===== src/rtl/lfsr_pkg.sv =====
// Shared types and helpers for the LFSR bank: FSM state type, tap masks and seed spreading.
package lfsr_pkg;

  typedef enum logic [1:0] {
    StLoad,
    StWarmup,
    StRun
  } lfsr_state_e;

  // Fibonacci tap mask for a legal register width; 0 for unsupported widths.
  function automatic logic [31:0] taps(input int unsigned width);
    logic [31:0] mask;
    case (width)
      8:       mask = 32'h0000_00B8;  // bits 7,5,4,3
      16:      mask = 32'h0000_B400;  // bits 15,13,12,10
      24:      mask = 32'h00E1_0000;  // bits 23,22,21,16
      32:      mask = 32'h8020_0003;  // bits 31,21,1,0
      default: mask = 32'h0000_0000;
    endcase
    return mask;
  endfunction

  // Per-channel seed: base XOR stride*(idx+1), truncated to width; an all-zero
  // result would lock the LFSR, so it becomes 1.
  function automatic logic [31:0] derive_seed(input logic [31:0] base, input int unsigned idx,
                                              input int unsigned stride,
                                              input int unsigned width);
    logic [31:0] mask;
    logic [31:0] s;
    mask = (width >= 32) ? 32'hFFFF_FFFF : ((32'd1 << width) - 32'd1);
    s    = (base ^ (stride * (idx + 1))) & mask;
    if (s == 32'd0) s = 32'd1;
    return s;
  endfunction

endpackage


===== src/rtl/lfsr_bank_cell.sv =====
// Single Fibonacci LFSR channel with zero-state guard.
module lfsr_cell
  import lfsr_pkg::*;
#(
  parameter int unsigned       LFSR_W   = 16,
  parameter logic [LFSR_W-1:0] TAPS     = LFSR_W'(taps(LFSR_W)),
  parameter logic [LFSR_W-1:0] RST_SEED = {{(LFSR_W-1){1'b0}}, 1'b1}
) (
  input  logic              i_clk,
  input  logic              i_rst,
  input  logic              i_load,
  input  logic [LFSR_W-1:0] i_seed,
  input  logic              i_step,
  output logic [LFSR_W-1:0] o_state,
  output logic              o_fb,
  output logic              o_zero
);

  logic [LFSR_W-1:0] state_q;

  assign o_state = state_q;
  assign o_fb    = ^(state_q & TAPS);
  assign o_zero  = (state_q == '0);

  // Seed load wins over step; a zero state is repaired to 1 instead of shifting.
  always_ff @(posedge i_clk or posedge i_rst) begin
    if (i_rst) begin
      state_q <= RST_SEED;
    end else if (i_load) begin
      state_q <= i_seed;
    end else if (i_step) begin
      state_q <= o_zero ? {{(LFSR_W-1){1'b0}}, 1'b1} : {state_q[LFSR_W-2:0], o_fb};
    end
  end

endmodule


===== src/rtl/lfsr_bank.sv =====
// Bank of CHANNELS Fibonacci LFSRs with reseed handshake, warm-up phase, advance enable
// and sticky zero-lock fault flag.
// Optional macro LFSR_BANK_READBACK_EN adds i_sel/o_state registered state readback.
module lfsr_bank
  import lfsr_pkg::*;
#(
  parameter int unsigned       CHANNELS     = 48,
  parameter int unsigned       LFSR_W       = 16,
  parameter int unsigned       WARMUP       = 16,
  parameter int unsigned       SEED_STRIDE  = 177,
  parameter logic [LFSR_W-1:0] DEFAULT_SEED = '0
) (
  input  logic                i_clk,
  input  logic                i_rst,
  input  logic                i_en,
  input  logic                i_seed_valid,
  input  logic [LFSR_W-1:0]   i_seed,
  output logic                o_seed_ready,
  output logic [CHANNELS-1:0] o_random,
  output logic                o_valid,
  output logic                o_busy,
  output logic                o_fault
`ifdef LFSR_BANK_READBACK_EN
  ,
  input  logic [$clog2(CHANNELS)-1:0] i_sel,
  output logic [LFSR_W-1:0]           o_state
`endif
);

  localparam int unsigned       CntW     = (WARMUP > 0) ? $clog2(WARMUP + 1) : 1;
  localparam logic [CntW-1:0]   WarmCnt  = CntW'(WARMUP);
  localparam logic [LFSR_W-1:0] Taps     = LFSR_W'(taps(LFSR_W));
  // With no warm-up the bank is usable straight out of reset and after every load.
  localparam lfsr_state_e       RstState = (WARMUP == 0) ? StRun : StWarmup;

  lfsr_state_e       state_q, state_d;
  logic [CntW-1:0]   cnt_q, cnt_d;
  logic [LFSR_W-1:0] seed_q;

  logic accept;
  logic load;
  logic step;
  logic run_adv;

  logic [CHANNELS-1:0] fb;
  logic [CHANNELS-1:0] zero;
`ifdef LFSR_BANK_READBACK_EN
  logic [LFSR_W-1:0] cell_state [CHANNELS];
`endif

  // FSM state and warm-up counter register.
  always_ff @(posedge i_clk or posedge i_rst) begin
    if (i_rst) begin
      state_q <= RstState;
      cnt_q   <= WarmCnt;
    end else begin
      state_q <= state_d;
      cnt_q   <= cnt_d;
    end
  end

  // Next state; an accepted seed overrides everything and restarts via LOAD.
  always_comb begin
    state_d = state_q;
    cnt_d   = cnt_q;
    unique case (state_q)
      StLoad: begin
        cnt_d   = WarmCnt;
        state_d = RstState;
      end
      StWarmup: begin
        if (step) begin
          cnt_d = cnt_q - CntW'(1);
          if (cnt_q == CntW'(1)) state_d = StRun;
        end
      end
      StRun:   state_d = StRun;
      default: state_d = RstState;
    endcase
    if (accept) state_d = StLoad;
  end

  // FSM-decoded controls and handshake outputs.
  always_comb begin
    o_seed_ready = (state_q != StLoad);
    o_busy       = (state_q != StRun);
    accept       = i_seed_valid & o_seed_ready;
    load         = (state_q == StLoad);
    run_adv      = (state_q == StRun) & i_en & ~accept;
    step         = ((state_q == StWarmup) & ~accept) | run_adv;
  end

  // Base seed capture on accept.
  always_ff @(posedge i_clk or posedge i_rst) begin
    if (i_rst) begin
      seed_q <= DEFAULT_SEED;
    end else if (accept) begin
      seed_q <= i_seed;
    end
  end

  // Output bits update only on RUN advances; fault is sticky until the next load.
  always_ff @(posedge i_clk or posedge i_rst) begin
    if (i_rst) begin
      o_random <= '0;
      o_valid  <= 1'b0;
      o_fault  <= 1'b0;
    end else begin
      o_valid <= run_adv;
      if (run_adv) o_random <= fb;
      if (load) begin
        o_fault <= 1'b0;
      end else if (step && (zero != '0)) begin
        o_fault <= 1'b1;
      end
    end
  end

  for (genvar i = 0; i < CHANNELS; i++) begin : gen_ch
    localparam logic [LFSR_W-1:0] RstSeed =
        LFSR_W'(derive_seed(32'(DEFAULT_SEED), i, SEED_STRIDE, LFSR_W));

    logic [LFSR_W-1:0] load_seed;
    logic [LFSR_W-1:0] state;

    assign load_seed = LFSR_W'(derive_seed(32'(seed_q), i, SEED_STRIDE, LFSR_W));

    lfsr_cell #(
      .LFSR_W  (LFSR_W),
      .TAPS    (Taps),
      .RST_SEED(RstSeed)
    ) u_cell (
      .i_clk  (i_clk),
      .i_rst  (i_rst),
      .i_load (load),
      .i_seed (load_seed),
      .i_step (step),
      .o_state(state),
      .o_fb   (fb[i]),
      .o_zero (zero[i])
    );

`ifdef LFSR_BANK_READBACK_EN
    assign cell_state[i] = state;
`else
    logic unused_state;
    assign unused_state = ^state;
`endif
  end

`ifdef LFSR_BANK_READBACK_EN
  // Registered readback of the selected channel; out-of-range selects read 0.
  always_ff @(posedge i_clk or posedge i_rst) begin
    if (i_rst) begin
      o_state <= '0;
    end else if (32'(i_sel) < CHANNELS) begin
      o_state <= cell_state[i_sel];
    end else begin
      o_state <= '0;
    end
  end
`endif

endmodule


===== config.mk =====
export PLATFORM = ihp-sg13g2
export DESIGN_NAME = lfsr_bank
export DESIGN_NICKNAME = d
export VERILOG_FILES = /design/src/rtl/lfsr_pkg.sv /design/src/rtl/lfsr_bank_cell.sv /design/src/rtl/lfsr_bank.sv
export SDC_FILE = /design/constraint.sdc
export NUM_CORES = 2
export LEC_CHECK = 0
export BUFFER_PORTS_ARGS = -buffer_cell sg13g2_buf_4
export CORE_MARGIN = 25
export CORE_UTILIZATION = 65
export DETAILED_ROUTE_END_ITERATION = 8
export PLACE_DENSITY = 0.86
export RECOVER_POWER = 100
export SYNTH_ARGS = -nofsm -noshare
export SYNTH_HDL_FRONTEND = slang
export SYNTH_SLANG_ARGS = --single-unit

===== constraint.sdc =====
create_clock -name i_clk -period 31.6 [get_ports i_clk]
set_input_delay 3.16 -clock i_clk [delete_from_list [all_inputs] [get_ports i_clk]]
set_output_delay 3.16 -clock i_clk [all_outputs]
set_load 0.1 [all_outputs]

Word-level counts from Yosys, hierarchy flattened
Cells that the tools add are included.

Bits in registers: 841. Input port bits: 20. Output and inout port bits: 52. Logic and storage cells: 469.

Reductions and logical operators: 153. Bitwise logic cells: 54. Mux-type cells: 200. Equality and inequality tests: 7. Add/subtract/negate cells: 1.

Operators by type and width (number): $mux 16 (192); $logic_not 32->1 (48); $logic_not 16->1 (48); $reduce_xor 16->1 (48); $not 7->7 (11); $not 8->8 (8); $not 6->6 (10); $reduce_bool 48->1 (1); $not 4->4 (11); $not 10->10 (4); $not 9->9 (2); $not 5->5 (2); $pmux 5 s2 (1); $reduce_bool 2->1 (4); $mux 2 (3); $ne 3x3->1 const B (2); $eq 5x1->1 const B (1); $mux 5 (1); $sub 5x1->5 const B (1); $and 1x1->1 (4); $ne 2x2->1 const B (2); $pmux 2 s2 (1); $reduce_and 2->1 (2); $eq 2x1->1 const B (1); other kinds (6) (7).

Longest topological paths before layout
Word-level depth: 8. Depth in mapped cells: 10. Mapped depth without buffers: 7.

Worst setup path after synthesis
Ideal clock, no wire load.

Path type: input to register. From: input i_seed_valid. To: register gen_ch[19].u_cell.state_q[0]. Slack: 27529 ps. Library setup time: 122 ps. Arrival time: 3949 ps. Stages: 7. Data required time: 31478 ps. Buffers on the path: 4. Path through: buf_4 -> nor2b_1 -> a21o_1 -> buf_4 -> buf_4 -> buf_2 -> mux2_1.

Cells in the longest elaborated chain, start to end: 5. Elaborated cells between the ends (all ways): 6. Those cells by class: bitwise (5); reduce/logical (1).

RTL lines: from (decl) (RTL line lfsr_bank.sv:16) `input logic i_seed_valid,`; $and 1x1->1 (*) (RTL line lfsr_bank.sv:87) `accept = i_seed_valid & o_seed_ready;`; $not 1->1 (*) (RTL line lfsr_bank.sv:89, lfsr_bank.sv:90); $and 1x1->1 (on tied branches) (RTL line lfsr_bank.sv:90, lfsr_bank.sv:89); $or 1x1->1 (*) (RTL line lfsr_bank.sv:90) `step = ((state_q == StWarmup) & ~accept) | run_adv;`; $reduce_bool 2->1 (no source line) (*); to (signal assigned) (RTL line lfsr_bank_cell.sv:30) `state_q <= i_seed;`; to (signal assigned) (RTL line lfsr_bank_cell.sv:32) `state_q <= o_zero ? {{(LFSR_W-1){1'b0}}, 1'b1} : {state_q[LFSR_W-2:0], o_fb};`; to (decl) (RTL line lfsr_bank_cell.sv:19) `logic [LFSR_W-1:0] state_q;`.

Every way passes the cells marked *; elsewhere a longest branch is shown, timed or not. A chain may end at the register's enable or synchronous reset.

Worst setup path in the final report
From: input i_seed_valid. To: register gen_ch[15].u_cell.state_q[13].

Cells in the longest elaborated chain, start to end: 5. Elaborated cells between the ends (all ways): 6. Those cells by class: bitwise (5); reduce/logical (1).

RTL lines (RTL line): $and 1x1->1 (*) (lfsr_bank.sv:87); $not 1->1 (*) (lfsr_bank.sv:89, lfsr_bank.sv:90); $and 1x1->1 (on tied branches) (lfsr_bank.sv:90, lfsr_bank.sv:89); $or 1x1->1 (*) (lfsr_bank.sv:90); $reduce_bool 2->1 (no source line) (*); to (signal assigned) (lfsr_bank_cell.sv:30); to (signal assigned) (lfsr_bank_cell.sv:32); to (decl) (lfsr_bank_cell.sv:19).

Marked as above.

==> flow_summary.ini <==
[clock_tree]
htree_num_levels = 4
numCtsBuffers = 123
ctsRootBufferMaster = buf_16
cts_setup_buffers = 0
cts_resized = 0
clk_pin_slew_worst_paths_ns = 0.02
clk-insertion-delay-late_ns = 0.36
hold_buffers = 0
cts_tree = built
cts_buffer_depth = 3
cts_sinks = 841

[worst_setup_path]
cp-end-kind = flop
cpPeakStageDelay_ns = 0.25
crit_fanout = 8
crit_path_start_kind = input port
worstPathArrival_ns = 5.70
critPathSlowestCell = a21oi_1
cp.required_ns = 31.82
crit_type = input port to flop
cp_num_buf_inv = 10
cp_top_family = buffers and inverters
crit_path_frequent_cell = buf_1
crit_chain = buf_1 > a21oi_1 > a21oi_1 > buf_1 > buf_1 > buf_1 > buf_1 > buf_1 > buf_1 > buf_1 > buf_1 > buf_1 > nand2_1 > o21ai_1

[placement]
post-dp-hpwl_mm = 123.8
place_area_sq_mm = 0.07657
io_buffer_count = 71
gp_congestion = 0.5762
dp.cells = 4433

[floorplan]
start_util_pct = 66.04
well_tap_count = 0
die_x_um = 391.1
dieHeight_um = 391.1
dieArea_sq_mm = 0.1529
core_sq_mm = 0.1145
placementRows = 89
ios = 72

[power]
worst_ir_drop_vdd_v = 0.001429
power_density_mw_per_mm2 = 60.75
p_leak_nw = 2668

[detailed_routing]
drtIter0Drc = 3193
vias = 34590
drt-pass1-iter-count = 7
post_drt_wl_per_cell_um = 37.38
viasPerCell = 7.578
remaining_drc_errors = 0
finalWirelength_mm = 170.6
final_antenna_net_count = 0

[outcome]
violations = max-fanout violations
outcome = complete, but fails checks

[yosys]
synth_comb_area_leader = compound AO/OA/AOI/OAI gates
synthCells = 4177
yosysSeqAreaShare_pct = 54.49
synth_warnings = 1
synthSimpleGateAreaFrac_pct = 11.95
synth_area_sq_mm = 0.07561
synthXorXnorAreaFrac_pct = 2.764
synth.avg_cell_area_sq_um = 18.10
synth_seq_cells = 841
synthDistinctLibCells = 35
synth.area.mux_share_pct = 8.569
synth_compound_area_share_pct = 16.10
syn_nets = 4197

[timing]
period_needed_ns = 5.477
worst_pin_slew_ns = 0.6888
finalCritPeriodShare_pct = 17.33
totalNegativeSetupSlack_ns = 0
report.final.slew_viol_count = 0
drv_fanout = 1
fmax_ghz = 0.1826
rsz0062_at_grt = false
clock_skew_ns = 0.01768
hold_viol = 0
setup_viol = 0
relSlewSlack_pct = 72.53

[global_route]
grtUsageTotal_pct = 14.10
grt_max_degree = 17
antenna_found_initial = 0
grt_pass1_wl_mm = 254.3
grt_pass1_vias = 33260
grt_overflow_total = 0

[layout]
post-route-util_pct = 71.71
design_area_sq_mm = 0.08210
nets = 4578
layoutNonFillerInstCount = 4565
drive_gt1_share_pct = 3.615
syn2layout_area_growth_pct = 8.576
layout_common_cells = dfrbpq_1, a21oi_1, buf_1
layout_commonest_cell = dfrbpq_1

[hold_path]
hold_class = flop to flop

[job]
max_cap_viol_count = 0
==> layer usage <==
metal	GRT usage, %	routed length (um)
Metal3	22.52	76380
Metal2	33.44	79010
Metal5	0.1106	867
Metal4	1.472	14390
==> per-stage QoR <==
stage	power (W)	hold slack [ns]	worst slack [ns]
global placement	0.003937	0.2803	26.09
finish	0.004987	0.2824	26.12
floorplan	0.003629	0.2711	14.14
detailed placement	0.004006	0.2799	25.99
global route	0.005177	0.2995	26.01
CTS	0.004939	0.2926	26.33
==> cells by family after synthesis <==
family	Yosys count
AOI/OAI and AO/OA	1318
and+or+nand+nor	1061
DFF	841
buffers and inverters	456
muxes	357
xor gates and xnor gates	144
==> power by group <==
group / internal (W) / switching, W
logic: 0.000617 / 0.000983
clock network: 0.000596 / 0.000313
registers: 0.00218 / 0.000293
total: 0.00339 / 0.00159
==> worst paths after layout <==
kind / from / endpoint / slack [ns] / cells after the start
worst max-delay path: i_seed_valid / gen_ch[15].u_cell.o_state[13]$_DFFE_PP0P_ / 26.12 / 14
worst min-delay path: o_random[31]$_DFFE_PP0P_ / o_random[31]$_DFFE_PP0P_ / 0.28 / 2
worst max register to register: state_q[0]$_DFFE_PP1P_ / gen_ch[15].u_cell.o_state[8]$_DFFE_PP1P_ / 28.61 / 14
worst min register to register: o_random[31]$_DFFE_PP0P_ / o_random[31]$_DFFE_PP0P_ / 0.28 / 2
max in group asynchronous: i_rst / gen_ch[27].u_cell.o_state[12]$_DFFE_PP1P_ / 26.47 / 9
min in group asynchronous: i_rst / gen_ch[18].u_cell.o_state[12]$_DFFE_PP0P_ / 3.23 / 2
==> cells in the mapped netlist <==
cell | count | area, sq um
or4_1 | 12 | 174.2
nand2b_1 | 104 | 943.5
and2_2 | 1 | 10.89
a22oi_1 | 42 | 455.6
nor4_1 | 116 | 1263
xnor2_1 | 127 | 1843
inv_1 | 53 | 288.5
nor3_1 | 14 | 127.0
nor3_2 | 2 | 32.66
buf_1 | 66 | 479.0
nand2_1 | 514 | 3730
and2_1 | 45 | 408.2
nor2b_1 | 19 | 172.4
and4_1 | 8 | 116.1
or2_1 | 68 | 616.9
nor2_2 | 10 | 108.9
o21ai_1 | 439 | 3983
nand2b_2 | 1 | 14.52
buf_8 | 19 | 448.2
nand2_2 | 1 | 10.89
buf_4 | 77 | 1118
mux2_2 | 1 | 19.96
dfrbpq_1 | 841 | 41200
xor2_1 | 17 | 246.8
a21oi_1 | 807 | 7321
a21o_1 | 11 | 139.7
buf_2 | 237 | 2150
nand4_1 | 59 | 642.3
mux2_1 | 356 | 6459
nand3_1 | 15 | 136.1
buf_16 | 3 | 136.1
a221oi_1 | 19 | 275.8
inv_4 | 1 | 10.89
nor2b_2 | 1 | 12.70
nor2_1 | 71 | 515.3
==> layout make-up <==
| type | instances | area (sq um) |
|---|---|---|
| Clock inverter | 1 | 5.443 |
| Sequential cell | 841 | 41200 |
| Inverter | 54 | 293.9 |
| Antenna cell | 1 | 5.443 |
| Clock buffer | 130 | 5897 |
| Fill cell | 4610 | 32390 |
| Timing Repair Buffer | 658 | 4913 |
| Multi-Input combinational cell | 2880 | 29780 |
==> worst register-to-register path: stages, from the launching register on <==
cell and delay [ns]:
dfrbpq_1 0.23, inv_1 0.08, nor2_1 0.11, inv_1 0.30, buf_1 0.25, buf_1 0.22
buf_1 0.23, buf_1 0.20, buf_1 0.19, buf_1 0.22, buf_1 0.22, buf_1 0.20
buf_1 0.18, a21oi_1 0.11, mux2_1 0.13
==> flip-flops by register name (all words and copies together) (netlist names) <==
register,count
cnt_q,5
gen_ch.u_cell.o_state,768
o_fault,1
o_random,48
o_valid,1
seed_q,16
state_q,2
Power figures use the tool's default switching activity.
